<file path="src/rtl/store_drain_unit_pkg.sv">
// Shared types for the retired-store drain path: buffer entry, bus encodings, drain FSM states.
// Optional statistics counters in the top are enabled with STORE_DRAIN_STATS_EN.
package store_drain_unit_pkg;

    localparam int TIMEOUT_DEFAULT = 64;

    typedef struct packed {
        logic [31:0] addr;
        logic [31:0] value;
    } SQ_ENTRY_PACKET;

    typedef enum logic [1:0] {
        BUS_NONE  = 2'h0,
        BUS_LOAD  = 2'h1,
        BUS_STORE = 2'h2
    } BUS_COMMAND;

    typedef enum logic [1:0] {
        BYTE   = 2'h0,
        HALF   = 2'h1,
        WORD   = 2'h2,
        DOUBLE = 2'h3
    } MEM_SIZE;

    typedef enum logic [1:0] {
        IDLE = 2'h0,
        REQ  = 2'h1,
        POP  = 2'h2
    } drain_state_e;

endpackage

</file>
<file path="src/rtl/store_drain_unit_lane_pack.sv">
// Places a 32-bit store value into its lane of the 64-bit bus word and aligns the address.
module store_lane_pack (
    input  logic [31:0] addr_i,
    input  logic [31:0] value_i,
    output logic [31:0] addr_o,
    output logic [63:0] data_o
);

    assign addr_o = {addr_i[31:3], 3'b000};
    assign data_o = addr_i[2] ? {value_i, 32'h0000_0000} : {32'h0000_0000, value_i};

endmodule

</file>
<file path="src/rtl/store_drain_unit.sv">
// Drains committed stores from the retire buffer head onto the memory bus, yielding to loads.
// Define STORE_DRAIN_STATS_EN to add the stat_stores / stat_stall_cycles debug counters.
module store_drain_unit
    import store_drain_unit_pkg::*;
#(
    parameter int TIMEOUT = TIMEOUT_DEFAULT,
    parameter int CNT_W   = 16
) (
    input  logic           clock,
    input  logic           reset,
    input  logic           sb_empty,
    input  SQ_ENTRY_PACKET sb_entry,
    output logic           sb_rd_en,
    input  logic           ld_req,
    output BUS_COMMAND     proc2mem_command,
    output logic [31:0]    proc2mem_addr,
    output logic [63:0]    proc2mem_data,
    output MEM_SIZE        proc2mem_size,
    input  logic [3:0]     mem2proc_response,
    output logic           st_bus_busy,
    output logic           drained,
    output logic           timeout_err
`ifdef STORE_DRAIN_STATS_EN
    ,
    output logic [CNT_W-1:0] stat_stores,
    output logic [CNT_W-1:0] stat_stall_cycles
`endif
);

    localparam int STALL_W = $clog2(TIMEOUT + 1);
    localparam logic [STALL_W-1:0] STALL_MAX = STALL_W'(TIMEOUT);

    drain_state_e       state_q, state_d;
    logic [STALL_W-1:0] stall_q, stall_d;
    logic               timeout_err_q, timeout_err_d;
    logic [31:0]        pack_addr;
    logic [63:0]        pack_data;
    logic               driving;
    logic               accepted;

    store_lane_pack u_lane_pack (
        .addr_i  (sb_entry.addr),
        .value_i (sb_entry.value),
        .addr_o  (pack_addr),
        .data_o  (pack_data)
    );

    always_ff @(posedge clock or posedge reset) begin
        if (reset) begin
            state_q       <= IDLE;
            stall_q       <= '0;
            timeout_err_q <= 1'b0;
        end else begin
            state_q       <= state_d;
            stall_q       <= stall_d;
            timeout_err_q <= timeout_err_d;
        end
    end

    always_comb begin
        state_d          = state_q;
        stall_d          = stall_q;
        timeout_err_d    = timeout_err_q;
        driving          = 1'b0;
        accepted         = 1'b0;
        sb_rd_en         = 1'b0;
        proc2mem_command = BUS_NONE;
        proc2mem_addr    = '0;
        proc2mem_data    = '0;
        st_bus_busy      = 1'b0;
        case (state_q)
            IDLE: begin
                if (!sb_empty && !ld_req) state_d = REQ;
            end
            REQ: begin
                // An empty head here can only mean the buffer was flushed under us; never pop it.
                if (sb_empty) begin
                    state_d = IDLE;
                end else begin
                    driving  = !ld_req;
                    accepted = driving && (mem2proc_response != 4'h0);
                    if (driving) begin
                        proc2mem_command = BUS_STORE;
                        proc2mem_addr    = pack_addr;
                        proc2mem_data    = pack_data;
                        st_bus_busy      = 1'b1;
                    end
                    if (accepted) begin
                        sb_rd_en = 1'b1;
                        stall_d  = '0;
                        state_d  = POP;
                    end else if (stall_q != STALL_MAX) begin
                        stall_d = stall_q + 1'b1;
                    end
                    if (stall_d == STALL_MAX) timeout_err_d = 1'b1;
                end
            end
            POP: begin
                state_d = IDLE;
            end
            default: begin
                state_d = IDLE;
            end
        endcase
    end

    assign proc2mem_size = WORD;
    assign drained       = (state_q == IDLE) && sb_empty;
    assign timeout_err   = timeout_err_q;

`ifdef STORE_DRAIN_STATS_EN
    logic [CNT_W-1:0] stat_stores_q;
    logic [CNT_W-1:0] stat_stall_q;
    logic             stall_cycle;

    // Yield cycles count as stalls: the store is pending but not on the bus.
    assign stall_cycle = (state_q == REQ) && !sb_empty && !accepted;

    always_ff @(posedge clock or posedge reset) begin
        if (reset) begin
            stat_stores_q <= '0;
            stat_stall_q  <= '0;
        end else begin
            if (accepted && (stat_stores_q != '1)) stat_stores_q <= stat_stores_q + 1'b1;
            if (stall_cycle && (stat_stall_q != '1)) stat_stall_q <= stat_stall_q + 1'b1;
        end
    end

    assign stat_stores       = stat_stores_q;
    assign stat_stall_cycles = stat_stall_q;
`endif

endmodule

</file>
<file path="config.mk">
export PLATFORM = ihp-sg13g2
export DESIGN_NAME = store_drain_unit
export DESIGN_NICKNAME = d
export VERILOG_FILES = /design/src/rtl/store_drain_unit_pkg.sv /design/src/rtl/store_drain_unit_lane_pack.sv /design/src/rtl/store_drain_unit.sv
export SDC_FILE = /design/constraint.sdc
export NUM_CORES = 1
export LEC_CHECK = 0
export BUFFER_PORTS_ARGS = -buffer_cell sg13g2_buf_2
export CORE_MARGIN = 30
export CORE_UTILIZATION = 35
export CTS_CLUSTER_DIAMETER = 100
export DETAILED_ROUTE_END_ITERATION = 6
export PLACE_DENSITY = 0.76
export REMOVE_ABC_BUFFERS = 1
export SLEW_MARGIN = 20
export SYNTH_ARGS = -nofsm -noshare
export SYNTH_HDL_FRONTEND = slang
export SYNTH_HIERARCHICAL = 1
export SYNTH_SLANG_ARGS = --single-unit
</file>
<file path="constraint.sdc">
create_clock -name clock -period 1.17 [get_ports clock]
set_clock_uncertainty 0.15 [all_clocks]
set_input_delay 0.234 -clock clock [delete_from_list [all_inputs] [get_ports clock]]
set_output_delay 0.234 -clock clock [all_outputs]
set_load 0.03 [all_outputs]
</file>
==> results of run 1 <==
-- sequential cells by signal, summed over array words and instances, names as in the netlist --
signal	cells
stall_q	7
state_q	2
timeout_err	1
-- synthesized netlist by cell type (2+ instances only) --
cell      instances  area (µm²)
nor2b_1          32         290
nor4_1            5        54.4
a21oi_1           3        27.2
inv_1             5        27.2
buf_8            10         236
nor2_2            4        43.5
buf_16            8         363
tielo             2        14.5
o21ai_1           6        54.4
buf_1            36         261
nor3_1            4        36.3
and3_1            2        25.4
nand4_1           3        32.7
and2_1          131        1190
dfrbpq_1         10         490
a21o_1            4        50.8
nand3_1           2        18.1
nor2_1            3        21.8
nand2_1           4        29.0
-- through the flow --
stage          setup slack (ns)  hold WS (ns)  instance area (µm²)
2_1_floorplan            -0.939         0.162                 2560
3_3_place_gp             -0.234         0.126                 4710
3_5_place_dp             -0.363         0.126                 4730
4_1_cts                  -0.274         0.138                 6340
5_1_grt                  -0.357         0.149                 6580
6_report                 -0.288         0.133                 6580
-- worst register-to-register path, delay by kind of cell, from the launching register on --
family / cells / stage delay (ns)
flip-flops: 1 / 0.21
AO/OA/AOI/OAI: 2 / 0.23
AND/OR/NAND/NOR: 2 / 0.40
-- cell type report --
| type | instances | area, µm² |
|---|---|---|
| timing repair buffer | 224 | 3920 |
| inverter | 5 | 29.0 |
| clock buffer | 3 | 43.5 |
| tie | 6 | 43.5 |
| fill | 412 | 3090 |
| sequential | 10 | 492 |
| multi-input combinational | 212 | 2050 |
-- cells by family (layout without fill, tap and decap cells) --
kind of cell           Yosys count  after routing  share of synthesized area (%)
AO/OA/AOI/OAI                   15             15                           4.63
buffers and inverters           60            232                           26.4
flip-flops                      10             10                           14.4
AND/OR/NAND/NOR                196            196                           53.4
other                            3              6                          0.638
multiplexers                     1              1                          0.532
-- timing repair --
action / CTS / global route
setup endpoints to repair: 96 / 97
cloned: 0 / 0
setup buffers: 2 / 2
pin swaps: 51 / 5
gates resized for setup: 202 / 44
-- power by group --
part	switching, mW	internal (mW)	total, mW
Clock	0.0710	0.0939	0.165
Sequential	0.0210	0.509	0.530
Combinational	0.274	0.333	0.607
Total	0.366	0.936	1.30
-- routing by layer --
metal | wire (µm) | vias to the layer above
Metal1 | - | 1202
Metal2 | 8890 | 1263
Metal3 | 7250 | 84
Metal4 | 675 | 2
Metal5 | 6 | -
-- worst max-delay path by stage --
| stage | to | start | cells past startpoint |
|---|---|---|---|
| floorplan | proc2mem_addr[10] | sb_empty | 4 |
| global placement | proc2mem_data[5] | sb_empty | 8 |
| detailed placement | proc2mem_data[47] | sb_empty | 9 |
| CTS | proc2mem_data[22] | state_q[1] | 8 |
| global route | proc2mem_data[30] | state_q[1] | 8 |
| finish | proc2mem_addr[29] | state_q[1] | 8 |
==> run_results.csv, run 1 <==
group,metric,value,unit
setup_path,slowest_delay,0.19,ns
timing,period_minus_slack,1.46,ns
timing,finalMaxSlewViolations,0,
synth,synth_ff_type,"dfrbpq_1",
floorplan,die_h,159,µm
synth,netlist_instances,285,
clocking,cts_sinks,10,
floorplan,rows,26,
global_route,grt_pass1_wl,22200,µm
setup_path,critPathRequiredTime,0.79,ns
setup_path,cpMaxStageDelayCell,"dfrbpq_2",
timing,min_period_over_period,125,%
floorplan,die_area,25200,µm²
timing,drv_fanout,0,
global_route,grt_max_degree,9,
clocking,numCtsBuffers,3,
timing,tns,-23.28,ns
setup_path,rrSetupSlack,0.06,ns
synth,ys_seq_elements,10,
setup_path,path_class,"flop to output port",
global_route,metal2_usage,21.3,%
timing,timing.fmax,0.686,GHz
worst_hold_path,min_path_type,"flop to flop",
layout,fin_nets,534,
clocking,root_buffer,"buf_4",
setup_path,crit_buf_inv,4,
worst_hold_path,min_from,"timeout_err",
timing,final_hold_viol_count,0,
floorplan,initial_utilization,35.3,%
drt,vias,2551,
global_route,antenna_found_initial,0,
drt,ant_nets,0,
setup_path,timing.rr.end,"timeout_err",
floorplan,core_area,9670,µm²
layout,drive_gt1_share,53.9,%
layout,area_growth,92.8,%
clocking,cts_tree,"done",
setup_path,timing.rr.start,"stall_q[3]",
outcome,status,"finished with violations",
layout,final_cell_mix,"and2_1 (101), buf_8 (98), buf_2 (84)",
setup_path,worstPathArrival,1.07,ns
layout,final_util,68.0,%
global_route,grtUsageTotal,8.20,%
clocking,htreeDepth,1,
floorplan,ios,176,
floorplan,tap_cells,0,
global_route,busiest_layer,"Metal2",
drt,dr.pass1.iters,4,
setup_path,cp_cell_sequence,"nor2_2 -> nand2_2 -> nor2_2 -> buf_2 -> buf_8 -> buf_8 -> and2_1 -> buf_8",
placed_design,hpwlAfterDp,11400,µm
outcome,violations,"setup timing",
clocking,cts_hold_buf,0,
clocking,path_clk_slew,0.04,ns
global_route,overflow,0,
layout,num_antenna_cells,0,
worst_hold_path,hold_path_end,"timeout_err",
timing,setup_viol_count_final,96,
timing,worst_pin_slew,0.186,ns
synth,avgSynthCellArea,12.0,µm²
power,p_leak,313,nW
layout,layout_commonest_cell,"and2_1",
setup_path,end_kind,"output port",
flow_run,max-cap-violations,0,
global_route,metal3_usage,12.5,%
drt,viasPerCell,5.55,
setup_path,worstRegToRegCells,4,
drt,route.detailed.drc,0,
placed_design,place_congestion,0.649,
setup_path,start_kind,"flop",
setup_path,critPathTopFamily,"buffers and inverters",
placed_design,dpl.cell_count,454,
setup_path,worst-path-max-fanout,4,
placed_design,port_buffers,167,
drt,wl_per_cell,36.6,µm
synth,ys_types,30,
power,p_total,1.30,mW
timing,rsz0062_at_grt,"yes",
timing,slew_headroom,92.6,%
layout,instances_no_fill,460,
floorplan,die_w,159,µm
timing,setup_ws,-0.288,ns
global_route,grt_util_metal4,0.0351,%
drt,drt_iter0_markers,197,
power,power_density,198,nW/µm²
synth,synth.yosys.seq_area_share,14.4,%
power,peakVddDrop,4.43,mV
setup_path,path_common_cell,"buf_8",
synth,yosys_warnings,4,
worst_hold_path,hold_depth,1,
clocking,cts_max_path_buffers,2,
clocking,clk_latency,0.17,ns
drt,routed_wirelength,16800,µm
global_route,grt_pass1_vias,2521,
synth,netlist_area,3410,µm²
(Power assumes the default switching activity.)
==> run 2: changes to the inputs <==
Settings changed: TNS_END_PERCENT set to 30.
==> run 2 against run 1 <==
Effect of this change: the flow still finishes with violations (setup timing); hold slack did not move; sequential power barely moved; highest routed layer unchanged; first-iteration DRC count rose by 18%; non-clock buffer count rose by 2; sequential share of layout area fell by 0.25 points; wire length rose by 4.8%; count of clock-buffer cells in the layout did not move; flip-flop and latch count did not move; final cell count rose by 0.43%; combinational power rose by 4.3%; total power rose by 2.0%.
==> run_results.csv, run 2 (synthesis gave the netlist of run 1 again) <==
group,metric,value,unit
setup_path,worstPathArrival,1.07,ns
timing,slew_headroom,92.6,%
layout,nFillCells,374,
worst_hold_path,hold_path_end,"timeout_err",
drt,ant_nets,0,
layout,num_antenna_cells,0,
drt,vias,2665,
global_route,overflow,0,
worst_hold_path,hold_depth,1,
setup_path,timing.rr.end,"timeout_err",
drt,routed_wirelength,17600,µm
power,netSwitchingFraction,28.3,%
drt,viasPerCell,5.77,
floorplan,die_h,159,µm
setup_path,timing.rr.start,"stall_q[3]",
layout,final_area,6800,µm²
flow_run,max-cap-violations,0,
timing,worst_pin_slew,0.185,ns
setup_path,worstRegToRegCells,4,
timing,setup_ws,-0.279,ns
global_route,grt_pass1_wl,22500,µm
clocking,root_buffer,"buf_4",
floorplan,rows,26,
setup_path,end_kind,"output port",
global_route,grt_pass1_vias,2557,
global_route,grtUsageTotal,8.27,%
timing,hold_slack,0.133,ns
drt,route.detailed.drc,0,
clocking,cts_tree,"done",
outcome,violations,"setup timing",
timing,finalMaxSlewViolations,0,
placed_design,placed_cell_area,4730,µm²
clocking,cts_sinks,10,
timing,min_period_over_period,124,%
power,power_frac_comb,47.7,%
worst_hold_path,min_from,"timeout_err",
setup_path,start_kind,"flop",
timing,rsz0062_at_grt,"yes",
placed_design,place_congestion,0.649,
global_route,grt_max_degree,9,
setup_path,cp_cell_sequence,"nor2_2 -> nand2_2 -> nor2_2 -> buf_8 -> buf_16 -> buf_8 -> and2_1 -> buf_8",
setup_path,critPathRequiredTime,0.79,ns
timing,final_hold_viol_count,0,
floorplan,initial_utilization,35.3,%
setup_path,worst-path-max-fanout,8,
setup_path,path_class,"flop to output port",
power,p_int,951,µW
timing,timing.fmax,0.690,GHz
global_route,antenna_found_initial,0,
worst_hold_path,min_path_type,"flop to flop",
clocking,path_clk_slew,0.04,ns
floorplan,core_area,9670,µm²
setup_path,slowest_delay,0.19,ns
floorplan,die_w,159,µm
floorplan,die_area,25200,µm²
timing,tns,-23.27,ns
setup_path,cpMaxStageDelayCell,"dfrbpq_2",
layout,top_register,"stall_q",
power,p_seq_share,39.9,%
layout,layout_commonest_cell,"buf_8",
layout,area_growth,99.5,%
clocking,htreeDepth,1,
clocking,numCtsBuffers,3,
timing,setup_viol_count_final,96,
layout,final_util,70.4,%
power,p_leak,309,nW
clocking,clk_latency,0.17,ns
clocking,cts_hold_buf,0,
layout,drive_gt1_share,53.9,%
layout,largest_reg_flops,7,
drt,dr.pass1.iters,4,
floorplan,tap_cells,0,
layout,final_cell_mix,"buf_8 (109), and2_1 (102), buf_2 (77)",
power,p_clk_share,12.4,%
setup_path,rrSetupSlack,0.06,ns
placed_design,dpl_worst_slack,-0.363,ns
drt,drt_iter0_markers,233,
power,power_density,195,nW/µm²
layout,fin_nets,536,
clocking,cts_max_path_buffers,2,
floorplan,ios,176,
outcome,status,"finished with violations",
placed_design,port_buffers,167,
timing,period_minus_slack,1.45,ns
placed_design,hpwlAfterDp,11400,µm
drt,wl_per_cell,38.2,µm
timing,drv_fanout,0,
power,p_sw,377,µW
power,peakVddDrop,3.62,mV
setup_path,path_common_cell,"buf_8",
[run 2: timing repair]
action,CTS,global route
setup endpoints to repair,96,97
setup buffers,2,4
resized for setup,217,52
pin swaps,61,4
[run 2: layout make-up]
class	instances	area, µm²	share of cell area, %
multi-input cells	212	2050	30.2
clock buffers	3	43.5	0.640
flip-flops and latches	10	492	7.23
inverters	5	29.0	0.427
repair buffers	226	4140	60.9
tie cells	6	43.5	0.640
[run 2: worst max path at each step]
| stage | from | end | slack [ns] | cells after the start |
|---|---|---|---|---|
| 2_1_floorplan | sb_empty | proc2mem_addr[10] | -0.94 | 4 |
| 3_3_place_gp | sb_empty | proc2mem_data[5] | -0.23 | 8 |
| 3_5_place_dp | sb_empty | proc2mem_data[47] | -0.36 | 9 |
| 4_1_cts | state_q[1] | proc2mem_data[20] | -0.27 | 8 |
| 5_1_grt | state_q[1] | proc2mem_data[14] | -0.36 | 8 |
| 6_report | state_q[1] | proc2mem_data[56] | -0.28 | 8 |
[run 2: power groups by stage]
stage	clock network, mW	registers [mW]	logic [mW]
after floorplan	0	0.541	0.198
after global placement	0	0.533	0.444
after detailed placement	0	0.535	0.460
after CTS	0.171	0.530	0.562
after global routing	0.188	0.533	0.661
final	0.165	0.530	0.633
[run 2: layer usage]
metal	part of all wire, %	global-route usage, %	wire, µm
Metal2	54	21.6	9440
Metal3	41	12.4	7290
Metal4	5.0	0.158	880
Metal5	0.096	0	17
[run 2: metrics by stage]
stage / std cells / power, mW
floorplan: 233 / 0.739
global placement: 452 / 0.978
detailed placement: 454 / 0.994
CTS: 459 / 1.26
global route: 462 / 1.38
finish: 462 / 1.33
[run 2: critical path, delay by kind of cell (launching register included)]
family,cells,cell delay (ns)
buf+inv,4,0.37
simple gates,4,0.34
flops,1,0.19
==> run 3: changes to the inputs <==
==> constraint.sdc (replaced) <==
create_clock -name clock -period 1.17 [get_ports clock]
set_clock_uncertainty 0.15 [all_clocks]
set_input_delay 0.117 -clock clock [delete_from_list [all_inputs] [get_ports clock]]
set_output_delay 0.117 -clock clock [all_outputs]
set_load 0.03 [all_outputs]
==> run 3 against run 2 <==
Effect of this change: the flow still finishes with violations (setup timing); setup slack better by 0.16 ns; fmax up 12%; wire length fell by 14%; hold slack lost 0.10 ns; count of clock-buffer cells in the layout stayed put; utilization is 8.1 points lower; die area unchanged; largest power group unchanged; highest routed layer unchanged.
==> run_results.csv, run 3 (synthesis gave the netlist of run 1 again) <==
group,metric,value,unit
outcome,status,"finished with violations",
outcome,violations,"setup timing",
setup_path,timing.rr.start,"stall_q[2]",
layout,nFillCells,446,
global_route,overflow,0,
floorplan,ios,176,
placed_design,place_congestion,0.652,
power,power_frac_comb,44.0,%
power,peakVddDrop,4.30,mV
global_route,grtUsageTotal,7.65,%
power,p_int,885,µW
floorplan,die_h,159,µm
clocking,cts_sinks,10,
setup_path,path_class,"flop to output port",
layout,layout_commonest_cell,"and2_1",
power,p_leak,329,nW
floorplan,die_w,159,µm
timing,finalMaxSlewViolations,0,
placed_design,port_buffers,167,
power,p_sw,342,µW
timing,tns,-7.47,ns
timing,drv_fanout,0,
power,p_seq_share,42.8,%
setup_path,rrSetupSlack,0.04,ns
timing,min_period_over_period,110,%
setup_path,end_kind,"output port",
timing,worst_pin_slew,0.222,ns
timing,setup_ws,-0.119,ns
drt,wl_per_cell,33.8,µm
global_route,grt_pass1_vias,2357,
power,power_density,204,nW/µm²
layout,top_register,"stall_q",
global_route,grt_pass1_wl,20700,µm
floorplan,tap_cells,0,
setup_path,worstRegToRegCells,4,
setup_path,worst-path-max-fanout,8,
layout,largest_reg_flops,7,
timing,slew_headroom,91.1,%
layout,instances_no_fill,447,
placed_design,dpl.cell_count,440,
drt,drt_iter0_markers,215,
timing,final_hold_viol_count,0,
floorplan,die_area,25200,µm²
drt,ant_nets,0,
setup_path,timing.rr.end,"timeout_err",
floorplan,rows,26,
timing,setup_viol_count_final,95,
clocking,cts_tree,"done",
floorplan,core_area,9670,µm²
timing,timing.fmax,0.775,GHz
power,p_clk_share,13.2,%
drt,vias,2415,
worst_hold_path,min_from,"ld_req",
drt,viasPerCell,5.40,
placed_design,dpl_worst_slack,0.0126,ns
setup_path,start_kind,"flop",
clocking,clk_latency,0.16,ns
clocking,cts_max_path_buffers,2,
setup_path,critPathRequiredTime,0.90,ns
drt,dr.pass1.iters,4,
power,netSwitchingFraction,27.9,%
layout,final_cell_mix,"and2_1 (113), buf_8 (82), buf_2 (77)",
worst_hold_path,min_path_type,"input port to flop",
placed_design,hpwlAfterDp,11200,µm
layout,drive_gt1_share,49.0,%
global_route,antenna_found_initial,0,
timing,hold_slack,0.0302,ns
global_route,grt_max_degree,9,
clocking,path_clk_slew,0.04,ns
layout,area_growth,76.5,%
layout,fin_nets,521,
placed_design,placed_cell_area,4530,µm²
layout,register_area,492,µm²
flow_run,max-cap-violations,0,
drt,routed_wirelength,15100,µm
layout,multiInputGateArea,2030,µm²
timing,period_minus_slack,1.29,ns
drt,route.detailed.drc,0,
setup_path,worstPathArrival,1.02,ns
layout,num_antenna_cells,0,
worst_hold_path,hold_depth,3,
timing,rsz0062_at_grt,"yes",
clocking,htreeDepth,1,
clocking,root_buffer,"buf_4",
layout,final_area,6020,µm²
clocking,numCtsBuffers,3,
worst_hold_path,hold_path_end,"state_q[0]",
floorplan,initial_utilization,35.3,%
run 3: worst max-delay path by stage:
stage	start	end	slack [ns]
after floorplan	state_q[1]	proc2mem_addr[10]	-0.76
after global placement	sb_empty	proc2mem_data[59]	0.02
after detailed placement	sb_empty	proc2mem_addr[21]	0.01
after CTS	state_q[1]	proc2mem_data[28]	-0.12
after global routing	state_q[1]	proc2mem_data[27]	-0.18
final	state_q[1]	proc2mem_data[27]	-0.12
run 3: final cells by class:
class / count / share of cell area, %
clock buffers: 3 / 0.723
inverters: 5 / 0.452
multi-input cells: 212 / 33.8
flip-flops and latches: 10 / 8.17
tie cells: 6 / 0.723
repair buffers: 211 / 56.2
run 3: timing repair:
item | CTS | global route
setup buffers | 2 | 2
resized for setup | 168 | 39
setup endpoints to repair | 96 | 97
hold buffers | 0 | 0
pin swaps | 42 | 11
run 3: critical path: stages (launching register included):
cell      delay (ns)
dfrbpq_2        0.19
nor2_2          0.06
nand2_2         0.07
nor2_2          0.07
buf_8           0.10
buf_8           0.09
buf_8           0.08
and2_2          0.11
buf_8           0.09
run 3: routing by layer:
layer / wire [µm] / global-route usage, % / share of wire (%)
Metal2: 7880 / 19.7 / 52
Metal3: 6330 / 11.4 / 42
Metal4: 836 / 0.474 / 5.5
Metal5: 56 / 0 / 0.37
run 3: power groups by stage:
stage / logic, mW / registers [mW] / clock network (mW)
detailed placement: 0.435 / 0.530 / 0
global route: 0.573 / 0.527 / 0.184
finish: 0.540 / 0.526 / 0.161
floorplan: 0.198 / 0.541 / 0
CTS: 0.505 / 0.526 / 0.167
global placement: 0.421 / 0.528 / 0
run 3: stage by stage:
step           utilization, %  power, mW
3_5_place_dp             46.9      0.965
3_3_place_gp             46.9      0.949
6_report                 62.3       1.23
4_1_cts                  60.2       1.20
2_1_floorplan               -      0.739
5_1_grt                  62.3       1.28
